### src/rtl/dut_cmd_responder.sv
// dut_cmd_responder: slave-side responder for the dut_if master stream.
// It decodes each sampled cmd against a local 2**ADR_W x DATA_W register file.
// INC and CLEAR are multi-cycle operations. Any non-NOP command that arrives
// while one of them is running is dropped and flagged on err.
// Optional feature macro: DUT_CMD_RESPONDER_STATS_EN. When it is defined, the
// saturating cmd_count/drop_count counters are built. When it is undefined,
// both counters are tied to zero.
module dut_cmd_responder #(
    parameter int CMD_W  = 4,
    parameter int ADR_W  = 4,
    parameter int DATA_W = 4,
    parameter int CNT_W  = 16
) (
    input  logic              clk,
    input  logic              rst,
    input  logic [CMD_W-1:0]  cmd,
    input  logic [ADR_W-1:0]  adr,
    input  logic [DATA_W-1:0] data,
    output logic [DATA_W-1:0] rdata,
    output logic              rvalid,
    output logic              busy,
    output logic              err,
    output logic [CNT_W-1:0]  cmd_count,
    output logic [CNT_W-1:0]  drop_count
);

    localparam int DEPTH = 2 ** ADR_W;

    localparam logic [CMD_W-1:0]  CMD_NOP   = CMD_W'(3'd0);
    localparam logic [CMD_W-1:0]  CMD_WRITE = CMD_W'(3'd1);
    localparam logic [CMD_W-1:0]  CMD_READ  = CMD_W'(3'd2);
    localparam logic [CMD_W-1:0]  CMD_INC   = CMD_W'(3'd3);
    localparam logic [CMD_W-1:0]  CMD_CLEAR = CMD_W'(3'd4);

    localparam logic [DATA_W-1:0] DATA_ZERO = {DATA_W{1'b0}};
    localparam logic [DATA_W-1:0] DATA_ONE  = DATA_W'(1'b1);
    localparam logic [ADR_W-1:0]  ADR_ZERO  = {ADR_W{1'b0}};
    localparam logic [ADR_W-1:0]  ADR_ONE   = ADR_W'(1'b1);
    localparam logic [ADR_W-1:0]  ADR_LAST  = {ADR_W{1'b1}};

    typedef enum logic [1:0] {
        ST_IDLE = 2'd0,
        ST_RMW  = 2'd1,
        ST_CLR  = 2'd2
    } state_t;

    state_t            state_r, state_s;
    logic [DATA_W-1:0] mem_r [DEPTH];
    logic [ADR_W-1:0]  ptr_r, ptr_s;
    logic [ADR_W-1:0]  inc_adr_r, inc_adr_s;
    logic [DATA_W-1:0] rdata_r, rdata_s;
    logic              rvalid_r, rvalid_s;
    logic              busy_r;
    logic              err_r, err_s;
    logic              we_s;
    logic [ADR_W-1:0]  wadr_s;
    logic [DATA_W-1:0] wdata_s;
    logic [DATA_W-1:0] inc_val_s;

    // The increment wraps naturally at DATA_W bits, so 15 + 1 becomes 0.
    assign inc_val_s = mem_r[inc_adr_r] + DATA_ONE;

    // Next-state, register-file write port and response decode
    always_comb begin
        state_s   = state_r;
        ptr_s     = ptr_r;
        inc_adr_s = inc_adr_r;
        rdata_s   = rdata_r;
        rvalid_s  = 1'b0;
        err_s     = 1'b0;
        we_s      = 1'b0;
        wadr_s    = adr;
        wdata_s   = data;
        case (state_r)
            ST_IDLE: begin
                case (cmd)
                    CMD_NOP: begin
                        state_s = ST_IDLE;
                    end
                    CMD_WRITE: begin
                        we_s = 1'b1;
                    end
                    CMD_READ: begin
                        rdata_s  = mem_r[adr];
                        rvalid_s = 1'b1;
                    end
                    CMD_INC: begin
                        inc_adr_s = adr;
                        state_s   = ST_RMW;
                    end
                    CMD_CLEAR: begin
                        ptr_s   = ADR_ZERO;
                        state_s = ST_CLR;
                    end
                    default: begin
                        err_s = 1'b1;
                    end
                endcase
            end
            ST_RMW: begin
                we_s     = 1'b1;
                wadr_s   = inc_adr_r;
                wdata_s  = inc_val_s;
                rdata_s  = inc_val_s;
                rvalid_s = 1'b1;
                state_s  = ST_IDLE;
            end
            ST_CLR: begin
                we_s    = 1'b1;
                wadr_s  = ptr_r;
                wdata_s = DATA_ZERO;
                ptr_s   = ptr_r + ADR_ONE;
                if (ptr_r == ADR_LAST) begin
                    state_s = ST_IDLE;
                end else begin
                    state_s = ST_CLR;
                end
            end
            default: begin
                state_s = ST_IDLE;
            end
        endcase
        // A command sampled while an INC or CLEAR is running is discarded.
        if ((state_r != ST_IDLE) && (cmd != CMD_NOP)) begin
            err_s = 1'b1;
        end else begin
            err_s = err_s;
        end
    end

    // FSM state, pointers and registered outputs
    always_ff @(posedge clk or posedge rst) begin
        if (rst) begin
            state_r   <= ST_IDLE;
            ptr_r     <= ADR_ZERO;
            inc_adr_r <= ADR_ZERO;
            rdata_r   <= DATA_ZERO;
            rvalid_r  <= 1'b0;
            busy_r    <= 1'b0;
            err_r     <= 1'b0;
        end else begin
            state_r   <= state_s;
            ptr_r     <= ptr_s;
            inc_adr_r <= inc_adr_s;
            rdata_r   <= rdata_s;
            rvalid_r  <= rvalid_s;
            busy_r    <= (state_s != ST_IDLE);
            err_r     <= err_s;
        end
    end

    // Register file: a single write port shared by WRITE, INC and CLEAR
    always_ff @(posedge clk or posedge rst) begin
        if (rst) begin
            for (int i = 0; i < DEPTH; i++) begin
                mem_r[i] <= DATA_ZERO;
            end
        end else if (we_s) begin
            mem_r[wadr_s] <= wdata_s;
        end else begin
            mem_r[wadr_s] <= mem_r[wadr_s];
        end
    end

    assign rdata  = rdata_r;
    assign rvalid = rvalid_r;
    assign busy   = busy_r;
    assign err    = err_r;

`ifdef DUT_CMD_RESPONDER_STATS_EN
    localparam logic [CNT_W-1:0] CNT_ZERO = {CNT_W{1'b0}};
    localparam logic [CNT_W-1:0] CNT_ONE  = CNT_W'(1'b1);
    localparam logic [CNT_W-1:0] CNT_MAX  = {CNT_W{1'b1}};

    logic             accept_s, drop_s;
    logic [CNT_W-1:0] cmd_count_r, drop_count_r;

    assign accept_s = (state_r == ST_IDLE) && (cmd != CMD_NOP) &&
                      (cmd <= CMD_CLEAR);
    assign drop_s   = (state_r != ST_IDLE) && (cmd != CMD_NOP);

    // Saturating statistics counters, cleared only by rst
    always_ff @(posedge clk or posedge rst) begin
        if (rst) begin
            cmd_count_r  <= CNT_ZERO;
            drop_count_r <= CNT_ZERO;
        end else begin
            if (accept_s && (cmd_count_r != CNT_MAX)) begin
                cmd_count_r <= cmd_count_r + CNT_ONE;
            end else begin
                cmd_count_r <= cmd_count_r;
            end
            if (drop_s && (drop_count_r != CNT_MAX)) begin
                drop_count_r <= drop_count_r + CNT_ONE;
            end else begin
                drop_count_r <= drop_count_r;
            end
        end
    end

    assign cmd_count  = cmd_count_r;
    assign drop_count = drop_count_r;
`else
    assign cmd_count  = {CNT_W{1'b0}};
    assign drop_count = {CNT_W{1'b0}};
`endif

endmodule

### config.mk
export PLATFORM = ihp-sg13g2
export DESIGN_NAME = dut_cmd_responder
export DESIGN_NICKNAME = d
export VERILOG_FILES = /design/src/rtl/dut_cmd_responder.sv
export SDC_FILE = /design/constraint.sdc
export NUM_CORES = 1
export LEC_CHECK = 0
export BUFFER_PORTS_ARGS = -buffer_cell sg13g2_buf_2
export CAP_MARGIN = 25
export CORE_MARGIN = 25
export CORE_UTILIZATION = 25
export DETAILED_ROUTE_END_ITERATION = 12
export GPL_ROUTABILITY_DRIVEN = 0
export GPL_TIMING_DRIVEN = 0
export SYNTH_ARGS = -nofsm -noshare
export SYNTH_HDL_FRONTEND = slang
export SYNTH_SLANG_ARGS = --single-unit
### constraint.sdc
create_clock -name clk -period 2.56 [get_ports clk]
set_input_delay 0.256 -clock clk [delete_from_list [all_inputs] [get_ports clk]]
set_output_delay 0.256 -clock clk [all_outputs]
set_load 0.01 [all_outputs]
# Yosys cells after proc, flatten, opt, wreduce, memory -nomap -nowiden
# Index checks and enable logic that the tools add are counted.
# Widths: inputs -> output; s select.
# word_totals
ff_bits	81
output_inout_bits	39
wordCells	85
input_bits	14
# classes
n_bitwise	3
n_lt_le_gt_ge	4
reduce_logical	14
n_mux	30
addsub	2
eq_ne	9
# op_table
cell	count
$bwmux 64	2
$mux 64	1
$bmux 4 s4	3
$mux 4	9
$pmux 4 s2	4
$demux 4 s4	1
$ge 5x5->1 const B	3
$not 4->5	3
$add 4x1->4 const B	2
$eq 4x2->1 const B	2
$reduce_bool 2->1	4
$pmux 2 s3	1
$reduce_and 2->1	3
$lt 5x1->1 const B	1
$mux 1	5
$reduce_or 5->1	1
$eq 4x1->1 const B	1
$eq 4x3->1 const B	1
$eq 4x4->1 const B	1
$logic_not 4->1	1
$ne 2x1->1 const B	2
$pmux 1 s2	2
$pmux 2 s2	1
$reduce_bool 4->1	1
6 further kinds	7

# Longest topological paths before layout
# Gate-level depths: netlist of the first run.
# logic_depth
word_depth	9
ltp_mapped	12

# Least setup slack after synthesis of the first run
# No wires, ideal clock.
# synth_timing
path_kind	reg-to-reg
from	register state_r[1]
to	register mem_r[34] (netlist bit)
slack_ps	840
arrival_ps	1602
n_path_buf	4
required_time_ps	2442
path_stages_with_launch	12
period_less_slack_ps	1720
path_cell_list	dfrbpq_1 > buf_16 > mux2_2 > mux2_2 > buf_8 > buf_16 > mux2_2 > mux4_1 > nor2_1 > nor4_2 > buf_2 > mux2_1
# synth_via
elab_chain_len	9
word_cells_on_any_way	19
cone_classes	order compare (2); eq/ne (2); mux (11); bitwise (1); reduce/logical (3)
# synth_lines
item	line	source
from (decl)	47	state_t state_r, state_s;
from (signal assigned)	142	state_r <= state_s;
$eq 2x2->1 or $eq 2x1->1 (tied branches)	74	case (state_r)
$pmux 4 s2	74	
$not 4->5 (implied by the code)	159, 161	
$ge 5x5->1 (implied by the code) or $lt 5x1->1 (tied branches)	159, 161	
$logic_and 1x1->1 (implied by the code)	159, 161	
$mux 4 (implied by the code)	159, 161	
$demux 4 s4	159, 161	
$bwmux 64, on equally long branches	161, 159	
$mux 64 (*)	158	end else if (we_s) begin
to (signal, indexed assignment)	159	mem_r[wadr_s] <= wdata_s;
to (signal, indexed assignment)	161	mem_r[wadr_s] <= mem_r[wadr_s];
to (decl)	48	logic [DATA_W-1:0] mem_r [DEPTH];
# Every way passes the cells marked *; elsewhere a longest branch is shown, timed or not. The select of a mux whose other input is x is not followed.
# A chain may end at the register's enable or synchronous reset.

# Final worst setup path of the first run
# layout_timing
from	register inc_adr_r[2]
to	register mem_r[30] (netlist bit)
# layout_via
elab_chain_len	8
word_cells_on_any_way	19
cone_classes	add/sub (1); order compare (2); mux (13); bitwise (2); reduce/logical (1)
# layout_lines
item	line	source
from (decl)	50	logic [ADR_W-1:0] inc_adr_r, inc_adr_s;
from (signal assigned)	144	inc_adr_r <= inc_adr_s;
$not 4->5 (implied by the code) or $pmux 4 s2 (tied branches)	61, 74	
$bmux 4 s4 or $not 4->5 (tied branches)	61, 159, 161	
$mux 4 (implied by the code) (tied with other cells)	61	assign inc_val_s = mem_r[inc_adr_r] + DATA_ONE;
$mux 4 (implied by the code) or $logic_and 1x1->1 (tied branches)	61, 159, 161	
$add 4x1->4 or $mux 4 (tied branches)	61, 159, 161	
$pmux 4 s2 or $demux 4 s4 (tied branches)	74, 159, 161	
$bwmux 64, on equally long branches	159, 161	
$mux 64 (*)	158	
# Marked as above.

==> flow_summary.rst, run 1 <==
.. list-table::
   :header-rows: 1

   * - Metric
     - Value
   * - Run status
     - finished with violations
   * - Violated checks
     - max-fanout violations
   * - Post-placement cell count
     - roughly 560
   * - Number of DRC markers after the initial detailed-route iteration
     - between 200 and 250
   * - Worst max-slew margin expressed relative to the limit
     - 0.851
   * - Setup repair after global routing missed its margin
     - no
   * - Number of inserted diodes
     - 0
   * - Synth-to-Final Area Change
     - 14.9%
   * - Total grt overflow
     - 0
   * - Part of the Yosys area used for sequential elements
     - 0.404
   * - Total routing resource utilization after global routing
     - 0.0454
   * - Maximum net fanout on the critical path
     - 8
   * - Total Power
     - between 6 and 7 mW
   * - Area of the placeable core
     - approximately 39,000 um^2
   * - Root buffer cell
     - sg13g2_buf_8
   * - Share of the core filled with cells in the final layout
     - 0.291
   * - Share of final-layout standard cells stronger than drive strength 1
     - 0.178
   * - TritonCTS clock tree
     - done
   * - Power Density
     - 551 nW/um^2
   * - Number of distinct library cell variants in the gate-level netlist after synthesis
     - 32
   * - Number of antenna violations at the first check in global routing
     - 0
   * - Non-filler cells, final
     - 594
   * - Area of combinational cells with multiple inputs
     - 4850 um^2
   * - GRT Metal3 Usage
     - 0.0744
   * - Num CTS Buffers
     - 17
   * - Min Tclk post-route
     - between 2 and 2.5 ns
   * - Clock H-tree levels
     - 4
   * - DR WL/cell
     - between 30 and 40 um
   * - Clock-pin slew on the worst setup and hold paths
     - roughly 0.03 ns
   * - Final worst clock skew
     - 0.00262 ns
   * - Global-route wire length before repair
     - a little over 30 mm
   * - Endpoint kind of the worst setup timing path
     - flip-flop
   * - Remaining antenna violation count
     - 0
   * - Layout net count
     - just under 600
   * - Least-Margin Pin Slew
     - approximately 0.37 ns
   * - Initial core utilization
     - 0.253
   * - Startpoint type of the worst setup path
     - flip-flop
   * - Vias post-DR
     - about 4,000
   * - Gr busiest metal
     - Metal2
   * - Least setup slack across all paths after layout
     - between 0.15 and 0.2 ns
   * - Arrival @ worst endpoint
     - ~2.6 ns
   * - Sequential cell area in the final layout
     - roughly 4000 um^2
   * - Area of the mapped netlist
     - between 9000 and 10,000 um^2
   * - Max_cap viols
     - 0
   * - Die width
     - approximately 250 um
   * - Pre-CTS worst setup slack
     - -0.373 ns
   * - Via-to-Cell Ratio
     - roughly 6.6
   * - Critical setup path kind
     - reg2reg
   * - Accumulated negative setup slack
     - 0 ns
   * - Number of standard cells after synthesis
     - 480
   * - Die boundary height
     - 248 um
   * - Global routing Metal2 resource utilization
     - 0.111
   * - Achievable frequency
     - between 0.4 and 0.5 GHz
   * - Worst hold path type
     - in2reg
   * - Clock tree buffer depth
     - 2
   * - Pins Over Slew Limit
     - 0
   * - Hold violation count in the final report
     - 0
   * - Peak supply drop
     - 5480 uV
   * - TritonRoute pass-1 iters
     - 4
   * - Top-level port count
     - 53
   * - Wirelength, routed
     - around 21 mm
   * - Skew-Pair Late Insertion Delay
     - roughly 0.3 ns
   * - Post-DP HPWL
     - 16.4 mm
   * - Final setup violation count
     - 0
   * - Count of unresolved DRC violations after routing
     - 0
   * - Pins over their fanout limit
     - 1
   * - Cell area after layout
     - 11,300 um^2
   * - Number of storage elements in the synthesis netlist
     - 81
   * - PortBufs
     - 16
   * - Die Area
     - a little over 60,000 um^2
   * - Count of cells along the worst register-to-register path
     - 13
   * - Metal4 layer usage reported by global route
     - 0
   * - Clock sink count
     - around 80
   * - Count of cells along the worst hold path
     - 2
   * - Worst endpoint required time
     - approximately 2.7 ns
   * - Fillers
     - ~2,500
   * - Vias in the first global route
     - ~4,000
   * - Placed inst area
     - 10,400 um^2
   * - Period utilization
     - 0.927
   * - Reported leakage power
     - roughly 1800 nW
   * - Number of tap cells inserted
     - 0
   * - Final-layout worst hold slack
     - around 0.15 ns
   * - Avg Inst Size Synth
     - 20.5 um^2
   * - Yosys Warn Count
     - 1
   * - Maximum number of pins on one net before global-route repair
     - 17
   * - Row Count
     - 52
   * - # hold bufs at CTS
     - 0
[metal layers]
metal	wire length, um	share of wire	up-vias
Metal1	-	-	1990
Metal2	10700	0.52	1846
Metal3	9370	0.45	78
Metal4	664	0.032	3
Metal5	8	0.00039	-
[registers in the layout, summed over array words and instances, names as in the netlist]
signal and cells:
rvalid 1, inc_adr_r 4, mem_r 64, busy 1
ptr_r 4, state_r 2, rdata 4, err 1
[cell usage after synthesis, drive strengths merged]
master | n | area share
mux2 | 67 | 0.13
nand2b | 8 | 0.0074
nor2 | 21 | 0.017
inv | 29 | 0.016
nor4 | 5 | 0.0089
and2 | 15 | 0.014
mux4 | 50 | 0.19
nand3 | 4 | 0.0037
a221oi | 2 | 0.0030
nor2b | 10 | 0.010
dfrbpq | 81 | 0.40
tielo | 1 | 0.00074
buf | 66 | 0.085
or2 | 5 | 0.0046
xnor2 | 2 | 0.0030
and3 | 1 | 0.0013
a21oi | 10 | 0.0098
nand4 | 1 | 0.0011
a22oi | 9 | 0.0099
nand2 | 52 | 0.041
o21ai | 38 | 0.035
nor3 | 3 | 0.0028
[placed cells by master, fill, tap and decap left out, types with 8 or more instances in the layout]
| cell | count |
|---|---|
| sg13g2_nor2_1 | 18 |
| sg13g2_buf_1 | 66 |
| sg13g2_a21oi_1 | 9 |
| sg13g2_nand2_1 | 45 |
| sg13g2_buf_16 | 19 |
| sg13g2_inv_1 | 44 |
| sg13g2_nand2b_1 | 8 |
| sg13g2_and2_1 | 15 |
| sg13g2_dfrbpq_1 | 81 |
| sg13g2_mux2_1 | 46 |
| sg13g2_a22oi_1 | 9 |
| sg13g2_o21ai_1 | 38 |
| sg13g2_buf_2 | 31 |
| sg13g2_mux2_2 | 21 |
| sg13g2_mux4_1 | 50 |
| sg13g2_buf_8 | 12 |
| sg13g2_tielo | 32 |
[power by group]
| group | total, mW | switching [mW] | internal, mW |
|---|---|---|---|
| Combinational | 2.03 | 0.849 | 1.18 |
| Sequential | 2.79 | 0.355 | 2.43 |
| Clock | 1.39 | 0.440 | 0.952 |
[path summary, 6_finish.rpt]
| path | from | to | slack (ns) |
|---|---|---|---|
| worst max-delay path | inc_adr_r[2]$_DFFE_PP0P_ | mem_r[30]$_DFFE_PP0P_ | 0.19 |
| worst min-delay path | cmd[3] | err$_DFF_PP0_ | 0.15 |
| worst max register to register | inc_adr_r[2]$_DFFE_PP0P_ | mem_r[30]$_DFFE_PP0P_ | 0.19 |
| worst min register to register | mem_r[27]$_DFFE_PP0P_ | mem_r[27]$_DFFE_PP0P_ | 0.31 |
| max in group asynchronous | rst | mem_r[46]$_DFFE_PP0P_ | 1.43 |
| min in group asynchronous | rst | rdata[1]$_DFFE_PP0P_ | 0.39 |
[critical path, cell delays in order, from the launching register on]
cell	delay, ns
sg13g2_dfrbpq_1	0.18
sg13g2_buf_8	0.08
sg13g2_buf_1	0.24
sg13g2_buf_2	0.17
sg13g2_buf_2	0.19
sg13g2_mux4_1	0.19
sg13g2_a22oi_1	0.12
sg13g2_a22oi_1	0.12
sg13g2_nand2_1	0.11
sg13g2_a21oi_1	0.13
sg13g2_nor4_2	0.21
sg13g2_buf_2	0.17
sg13g2_buf_1	0.20
sg13g2_mux2_1	0.14
[layout make-up]
class	instances	area share
Timing Repair Buffer	51	0.0363
Multi-Input combinational cell	303	0.430
Sequential cell	81	0.352
Tie cell	32	0.0206
Clock buffer	17	0.0664
Buffer	66	0.0738
Clock inverter	15	0.00724
Inverter	29	0.0140
[logic make-up (layout without fill, tap and decap cells)]
kind of cell    count (synthesis)  after routing  share of synthesized area
simple gates                  125            125                      0.112
compound gates                 59             59                     0.0578
flops                          81             81                      0.404
other cells                     1             32                   0.000739
xor+xnor                        2              2                    0.00296
mux                           117            117                      0.322
buf+inv                        95            178                      0.101
[timing repair]
action                                  CTS  global route
gates resized for setup                   2             4
pin swaps                                 1             0
setup buffers                             1             0
endpoints found under the setup margin   18            16
cloned                                    0             0
endpoints found under the hold margin     0             0
(Power assumes the default switching activity.)
==> inputs of run 2 (changes only) <==
- CELL_PAD_IN_SITES_DETAIL_PLACEMENT: unset -> 1
- CELL_PAD_IN_SITES_GLOBAL_PLACEMENT: unset -> 1
- MAX_ROUTING_LAYER: unset -> Metal4
- PLACE_DENSITY_LB_ADDON: unset -> 0.1
==> flow_summary.rst, run 2 (synthesized netlist as in run 1, its figures left out) <==
.. list-table::
   :header-rows: 1

   * - Metric
     - Value
   * - TritonRoute pass-1 iters
     - 4 (unchanged)
   * - PortBufs
     - 16 (unchanged)
   * - Top-level port count
     - 53 (unchanged)
   * - Number of tap cells inserted
     - 0 (unchanged)
   * - Power Density
     - 562 nW/um^2 (was 551 nW/um^2)
   * - Post-DP HPWL
     - 20.9 mm (was 16.4 mm)
   * - Clock-pin slew on the worst setup and hold paths
     - 0.03 ns (about the same)
   * - Period utilization
     - 0.903 (was 0.927)
   * - Skew-Pair Late Insertion Delay
     - 0.30 ns (about the same)
   * - Final setup violation count
     - 0 (unchanged)
   * - DR WL/cell
     - 44.1 um (was 34.9 um)
   * - Clock tree buffer depth
     - 2 (unchanged)
   * - Vias in the first global route
     - 4,383 (was 4,051)
   * - Fillers
     - 2,704 (was 2,526)
   * - Hold violation count in the final report
     - 0 (unchanged)
   * - Share of final-layout standard cells stronger than drive strength 1
     - 0.184 (was 0.178)
   * - Violated checks
     - max-fanout violations (unchanged)
   * - Most frequent standard cell in the layout excluding fill and tap cells
     - sg13g2_dfrbpq_1 (unchanged)
   * - Total routing resource utilization after global routing
     - 0.0798 (was 0.0454)
   * - Commonest cells after routing, fill and taps aside
     - 81 x sg13g2_dfrbpq_1, 62 x sg13g2_buf_1, 50 x sg13g2_mux4_1 (was 81 x sg13g2_dfrbpq_1, 66 x sg13g2_buf_1, 50 x sg13g2_mux4_1)
   * - Setup repair after global routing missed its margin
     - no (unchanged)
   * - Worst hold path type
     - in2reg (unchanged)
   * - Vias post-DR
     - 3,909 (was 3,917)
   * - Worst reg-to-reg setup slack
     - 0.25 ns (was 0.19 ns)
   * - Endpoint kind of the worst setup timing path
     - flip-flop (unchanged)
   * - Arrival @ worst endpoint
     - 2.47 ns (was 2.55 ns)
   * - Combinational cell fraction of total power
     - 0.334 (was 0.327)
   * - Num CTS Buffers
     - 17 (unchanged)
   * - Worst flop-to-flop path endpoint
     - mem_r[40]$_DFFE_PP0P_ (was mem_r[30]$_DFFE_PP0P_)
   * - Via-to-Cell Ratio
     - 6.59 (about the same)
   * - Clock H-tree levels
     - 4 (unchanged)
   * - # hold bufs at CTS
     - 0 (unchanged)
   * - Area of the placeable core
     - 38,800 um^2 (unchanged)
   * - First element of the critical path
     - inc_adr_r[0]$_DFFE_PP0P_ (was inc_adr_r[2]$_DFFE_PP0P_)
   * - Max_cap viols
     - 0 (unchanged)
   * - Critical register-to-register path startpoint
     - inc_adr_r[0]$_DFFE_PP0P_ (was inc_adr_r[2]$_DFFE_PP0P_)
   * - Die width
     - 248 um (unchanged)
   * - Non-filler cells, final
     - 593 (was 594)
   * - Achievable frequency
     - 0.433 GHz (was 0.421 GHz)
   * - Die Area
     - 61,600 um^2 (unchanged)
   * - Row Count
     - 52 (unchanged)
   * - Least-Margin Pin Slew
     - 0.371 ns (was 0.375 ns)
   * - Min Tclk post-route
     - 2.31 ns (was 2.37 ns)
   * - Number of DRC markers after the initial detailed-route iteration
     - 171 (was 248)
   * - Count of cells along the worst register-to-register path
     - 13 (unchanged)
   * - Root buffer cell
     - sg13g2_buf_8 (unchanged)
   * - Number of antenna violations at the first check in global routing
     - 0 (unchanged)
   * - Maximum number of pins on one net before global-route repair
     - 17 (unchanged)
   * - Int Power
     - 4.57 mW (about the same)
   * - Global-route wire length before repair
     - 37.8 mm (was 31.0 mm)
   * - TritonCTS clock tree
     - done (unchanged)
   * - Final worst clock skew
     - 0.00714 ns (was 0.00262 ns)
   * - Share of total power in the clock network
     - 0.222 (was 0.224)
   * - Sequential cell fraction of total power
     - 0.444 (was 0.449)
   * - Post-placement cell count
     - 560 (was 561)
   * - Worst max-slew margin expressed relative to the limit
     - 0.852 (was 0.851)
   * - Run status
     - finished with violations (unchanged)
   * - Critical setup path kind
     - reg2reg (unchanged)
   * - Share of the core filled with cells in the final layout
     - 0.291 (about the same)
   * - Startpoint type of the worst setup path
     - flip-flop (unchanged)
   * - Pins Over Slew Limit
     - 0 (unchanged)
   * - Remaining antenna violation count
     - 0 (unchanged)
   * - Maximum net fanout on the critical path
     - 8 (unchanged)
   * - Layout net count
     - 594 (was 595)
   * - Count of unresolved DRC violations after routing
     - 0 (unchanged)
   * - Worst endpoint required time
     - 2.72 ns (was 2.74 ns)
   * - Die boundary height
     - 248 um (unchanged)
   * - Worst setup path end
     - mem_r[40]$_DFFE_PP0P_ (was mem_r[30]$_DFFE_PP0P_)
   * - Pins over their fanout limit
     - 1 (unchanged)
   * - Total grt overflow
     - 0 (unchanged)
   * - Register bank with the most flops
     - mem_r (unchanged)
   * - Switching power share of the total
     - 0.279 (was 0.265)
   * - Synth-to-Final Area Change
     - 15.0% (was 14.9%)
   * - Clock sink count
     - 81 (unchanged)
   * - Reported leakage power
     - 1750 nW (was 1800 nW)
   * - Initial core utilization
     - 0.253 (unchanged)
   * - Number of flip-flops under the largest register name
     - 64 (unchanged)
   * - Peak supply drop
     - 4950 uV (was 5480 uV)
   * - Wirelength, routed
     - 26.1 mm (was 20.8 mm)
   * - NetSw
     - 1.77 mW (was 1.65 mW)
   * - Number of inserted diodes
     - 0 (unchanged)
run 2: changes by cell type in the layout (fill, tap and decap cells not counted):
cell,previous run,this run
sg13g2_buf_1,66,62
sg13g2_buf_2,31,33
sg13g2_buf_4,6,7
run 2: metal layers:
metal,up-vias,routed length (um),track usage
Metal1,1984,-,-
Metal2,1888,14500,0.144
Metal3,37,11400,0.0922
Metal4,0,199,0
Metal5,-,0,-
run 2: repair_timing:
| action | in CTS | in global routing |
|---|---|---|
| resized for setup | 5 | 5 |
| gates cloned | 0 | 0 |
| setup endpoints to repair | 35 | 25 |
| setup buffers | 1 | 0 |
| pin swaps | 1 | 0 |
run 2: metrics by stage:
step | hold slack (ns) | total power, mW | TNS [ns] | area, um^2 | setup slack, ns
after floorplan | 0.280 | 4.28 | 0 | 10000 | 0.692
after global placement | 0.302 | 4.87 | -5.41 | 10200 | -0.0951
after detailed placement | 0.306 | 4.95 | -9.33 | 10400 | -0.551
after CTS | 0.105 | 6.39 | 0 | 11300 | 0.0169
after global routing | 0.115 | 6.67 | 0 | 11300 | 0.0482
final | 0.146 | 6.35 | 0 | 11300 | 0.249
run 2: worst min-delay path by stage:
| stage | from | to | slack (ns) | cells past startpoint |
|---|---|---|---|---|
| after CTS | cmd[3] | err$_DFF_PP0_ | 0.11 | 2 |
| after global placement | mem_r[56]$_DFFE_PP0P_ | mem_r[56]$_DFFE_PP0P_ | 0.30 | 2 |
| after detailed placement | mem_r[32]$_DFFE_PP0P_ | mem_r[32]$_DFFE_PP0P_ | 0.31 | 2 |
| final | cmd[3] | err$_DFF_PP0_ | 0.15 | 2 |
| after floorplan | ptr_r[2]$_DFFE_PP0P_ | ptr_r[2]$_DFFE_PP0P_ | 0.28 | 1 |
| after global routing | cmd[3] | err$_DFF_PP0_ | 0.12 | 2 |
run 2: power by group through the flow:
stage / registers [mW] / logic (mW) / clock network (mW)
global route: 2.87 / 2.30 / 1.49
finish: 2.82 / 2.12 / 1.41
global placement: 2.82 / 2.04 / 0
floorplan: 2.66 / 1.62 / 0
CTS: 2.82 / 2.14 / 1.44
detailed placement: 2.83 / 2.12 / 0
run 2: worst max-delay path, stage by stage (launching register included):
cell	delay [ns]
sg13g2_dfrbpq_1	0.18
sg13g2_buf_8	0.08
sg13g2_buf_4	0.13
sg13g2_mux2_2	0.15
sg13g2_mux2_2	0.14
sg13g2_buf_8	0.10
sg13g2_buf_16	0.08
sg13g2_buf_2	0.15
sg13g2_mux4_1	0.26
sg13g2_nor4_2	0.05
sg13g2_nor4_2	0.22
sg13g2_buf_1	0.26
sg13g2_nand2_2	0.21
sg13g2_o21ai_1	0.14
run 2: layout make-up:
type	instances	area, um^2	area share
multi-input cells	303	4850	0.430
flip-flops and latches	81	3970	0.352
plain buffers	66	833	0.0738
clock buffers	17	749	0.0664
repair buffers	50	414	0.0366
tie cells	32	232	0.0206
inverters	29	158	0.0140
clock inverters	15	81.6	0.00723
==> inputs of run 3 (changes only) <==
- CAP_MARGIN: 25 -> unset
- PLACE_DENSITY: unset -> 0.49
- PLACE_DENSITY_LB_ADDON: 0.1 -> unset
==> flow_summary.rst, run 3 (synthesized netlist as in run 1, its figures left out) <==
.. list-table::
   :header-rows: 1

   * - Metric
     - Value
   * - Run status
     - finished with violations (unchanged)
   * - Violated checks
     - max-fanout violations (unchanged)
   * - DR WL/cell
     - 42.8 um (was 44.1 um)
   * - Most frequent standard cell in the layout excluding fill and tap cells
     - sg13g2_dfrbpq_1 (unchanged)
   * - Final worst clock skew
     - 0.0148 ns (was 0.00714 ns)
   * - Die boundary height
     - 248 um (unchanged)
   * - Share of final-layout standard cells stronger than drive strength 1
     - 0.180 (was 0.184)
   * - Cell area after layout
     - 11,300 um^2 (about the same)
   * - Gate family responsible for the most delay along the worst path
     - buffers and inverters (unchanged)
   * - Worst Hold Endpoint
     - err$_DFF_PP0_ (unchanged)
   * - Commonest cells after routing, fill and taps aside
     - 81 x sg13g2_dfrbpq_1, 64 x sg13g2_buf_1, 50 x sg13g2_mux4_1 (was 81 x sg13g2_dfrbpq_1, 62 x sg13g2_buf_1, 50 x sg13g2_mux4_1)
   * - TritonRoute pass-1 iters
     - 4 (unchanged)
   * - Endpoint kind of the worst setup timing path
     - flip-flop (unchanged)
   * - Number of tap cells inserted
     - 0 (unchanged)
   * - WP buf/inv
     - 6 (unchanged)
   * - Setup repair after global routing missed its margin
     - no (unchanged)
   * - Register bank with the most flops
     - mem_r (unchanged)
   * - Power Density
     - 560 nW/um^2 (was 562 nW/um^2)
   * - Number of DRC markers after the initial detailed-route iteration
     - 230 (was 171)
   * - Initial core utilization
     - 0.253 (unchanged)
   * - Pins Over Slew Limit
     - 0 (unchanged)
   * - Clock H-tree levels
     - 4 (unchanged)
   * - Area of the placeable core
     - 38,800 um^2 (unchanged)
   * - Final setup violation count
     - 0 (unchanged)
   * - Min Tclk post-route
     - 2.39 ns (was 2.31 ns)
   * - Period utilization
     - 0.933 (was 0.903)
   * - Total routing resource utilization after global routing
     - 0.0771 (was 0.0798)
   * - Critical setup path kind
     - reg2reg (unchanged)
   * - Synth-to-Final Area Change
     - 15.0% (about the same)
   * - Share of the core filled with cells in the final layout
     - 0.291 (about the same)
   * - Die width
     - 248 um (unchanged)
   * - Critical register-to-register path startpoint
     - inc_adr_r[0]$_DFFE_PP0P_ (unchanged)
   * - Post-DP HPWL
     - 20.5 mm (was 20.9 mm)
   * - Root buffer cell
     - sg13g2_buf_8 (unchanged)
   * - Num CTS Buffers
     - 17 (unchanged)
   * - Peak supply drop
     - 6890 uV (was 4950 uV)
   * - Hold violation count in the final report
     - 0 (unchanged)
   * - PortBufs
     - 16 (unchanged)
   * - Count of unresolved DRC violations after routing
     - 0 (unchanged)
   * - Total grt overflow
     - 0 (unchanged)
   * - Max_cap viols
     - 0 (unchanged)
   * - Clock tree buffer depth
     - 2 (unchanged)
   * - Remaining antenna violation count
     - 0 (unchanged)
   * - Worst hold path type
     - in2reg (unchanged)
   * - Number of cells on the critical path
     - 13 (unchanged)
   * - HP Start
     - cmd[3] (unchanged)
   * - Vias post-DR
     - 4,006 (was 3,909)
   * - Die Area
     - 61,600 um^2 (unchanged)
   * - Startpoint type of the worst setup path
     - flip-flop (unchanged)
   * - Clock-pin slew on the worst setup and hold paths
     - 0.03 ns (about the same)
   * - Vias in the first global route
     - 4,366 (was 4,383)
   * - # hold bufs at CTS
     - 0 (unchanged)
   * - Cells along the critical path
     - buf_8 > buf_4 > mux2_2 > mux2_2 > buf_8 > buf_16 > buf_1 > mux4_1 > nor4_1 > nor4_2 > buf_1 > nand2_2 > o21ai_1 (was buf_8 > buf_4 > mux2_2 > mux2_2 > buf_8 > buf_16 > buf_2 > mux4_1 > nor4_2 > nor4_2 > buf_1 > nand2_2 > o21ai_1)
   * - Critical-path cell with the highest stage delay
     - sg13g2_buf_1 (was sg13g2_mux4_1)
   * - Layout net count
     - 594 (unchanged)
   * - Fillers
     - 2,679 (was 2,704)
   * - Max stage delay on crit path
     - 0.27 ns (was 0.26 ns)
   * - Count of cells along the worst register-to-register path
     - 13 (unchanged)
   * - Worst max-slew margin expressed relative to the limit
     - 0.850 (was 0.852)
   * - TritonCTS clock tree
     - done (unchanged)
   * - Placed inst area
     - 10,400 um^2 (unchanged)
   * - Clock sink count
     - 81 (unchanged)
   * - Wirelength, routed
     - 25.4 mm (was 26.1 mm)
   * - Arrival @ worst endpoint
     - 2.55 ns (was 2.47 ns)
   * - Row Count
     - 52 (unchanged)
   * - Via-to-Cell Ratio
     - 6.76 (was 6.59)
   * - Top-level port count
     - 53 (unchanged)
   * - Least-Margin Pin Slew
     - 0.377 ns (was 0.371 ns)
   * - Worst reg-to-reg setup slack
     - 0.17 ns (was 0.25 ns)
   * - Worst endpoint required time
     - 2.72 ns (about the same)
   * - Achievable frequency
     - 0.419 GHz (was 0.433 GHz)
   * - Count of cells along the worst hold path
     - 2 (unchanged)
   * - Maximum net fanout on the critical path
     - 8 (unchanged)
   * - Global-route wire length before repair
     - 37.1 mm (was 37.8 mm)
   * - Pins over their fanout limit
     - 1 (unchanged)
   * - Number of flip-flops under the largest register name
     - 64 (unchanged)
   * - Reported leakage power
     - 1750 nW (about the same)
   * - Worst flop-to-flop path endpoint
     - mem_r[32]$_DFFE_PP0P_ (was mem_r[40]$_DFFE_PP0P_)
   * - Number of antenna violations at the first check in global routing
     - 0 (unchanged)
   * - Skew-Pair Late Insertion Delay
     - 0.31 ns (was 0.30 ns)
   * - Maximum number of pins on one net before global-route repair
     - 17 (unchanged)
   * - Number of inserted diodes
     - 0 (unchanged)
## run 3: cell types whose count changed in the layout (fill, tap and decap cells not counted)
cell          delta
sg13g2_buf_1     +2
sg13g2_buf_4     +1
sg13g2_buf_2     -3
## run 3: report_power, final
group | internal (mW) | switching [mW] | total (mW)
clock network | 0.953 | 0.445 | 1.40
logic | 1.19 | 0.953 | 2.14
registers | 2.43 | 0.349 | 2.78
total | 4.57 | 1.75 | 6.32
## run 3: worst reg2reg max path, delay by kind of cell (launching register included)
family	cells	stage delay, ns
flip-flops	1	0.19
buffers and inverters	6	0.94
multiplexers	3	0.51
AND/OR/NAND/NOR	3	0.47
AO/OA/AOI/OAI	1	0.13
## run 3: final cells by class
type | instances | area, um^2 | area share
tie | 32 | 232 | 0.0206
buffer | 66 | 833 | 0.0738
clock buffer | 17 | 749 | 0.0664
inverter | 29 | 158 | 0.0140
sequential | 81 | 3970 | 0.351
clock inverter | 15 | 81.6 | 0.00723
timing repair buffer | 50 | 415 | 0.0368
multi-input combinational | 303 | 4850 | 0.430
## run 3: worst max-delay path by stage
stage | from | end | slack, ns
3_5_place_dp | inc_adr_r[0]$_DFFE_PP0P_ | mem_r[30]$_DFFE_PP0P_ | -0.50
4_1_cts | inc_adr_r[0]$_DFFE_PP0P_ | mem_r[51]$_DFFE_PP0P_ | 0.04
6_report | inc_adr_r[0]$_DFFE_PP0P_ | mem_r[32]$_DFFE_PP0P_ | 0.17
5_1_grt | inc_adr_r[0]$_DFFE_PP0P_ | mem_r[36]$_DFFE_PP0P_ | 0.009
2_1_floorplan | rst | busy$_DFF_PP0_ | 0.69
3_3_place_gp | rst | busy$_DFF_PP0_ | 0.02
## run 3: through the flow
step,setup slack (ns),power [mW],TNS [ns],hold WS [ns],instances
6_report,0.173,6.32,0,0.149,593
4_1_cts,0.0398,6.35,0,0.113,593
3_3_place_gp,0.0196,4.83,0,0.300,527
2_1_floorplan,0.692,4.28,0,0.280,511
3_5_place_dp,-0.495,4.93,-9.94,0.309,560
5_1_grt,0.00868,6.63,0,0.101,593
## run 3: metal layers
| metal | wire length (um) | GRT usage |
|---|---|---|
| Metal2 | 14200 | 0.144 |
| Metal3 | 10800 | 0.0839 |
| Metal4 | 446 | 0.00127 |
| Metal5 | 0 | - |
## run 3: repair_timing
item | in CTS | in global routing
setup buffers | 1 | 0
pin swaps | 1 | 0
setup endpoints to repair | 50 | 22
gates resized for setup | 5 | 4
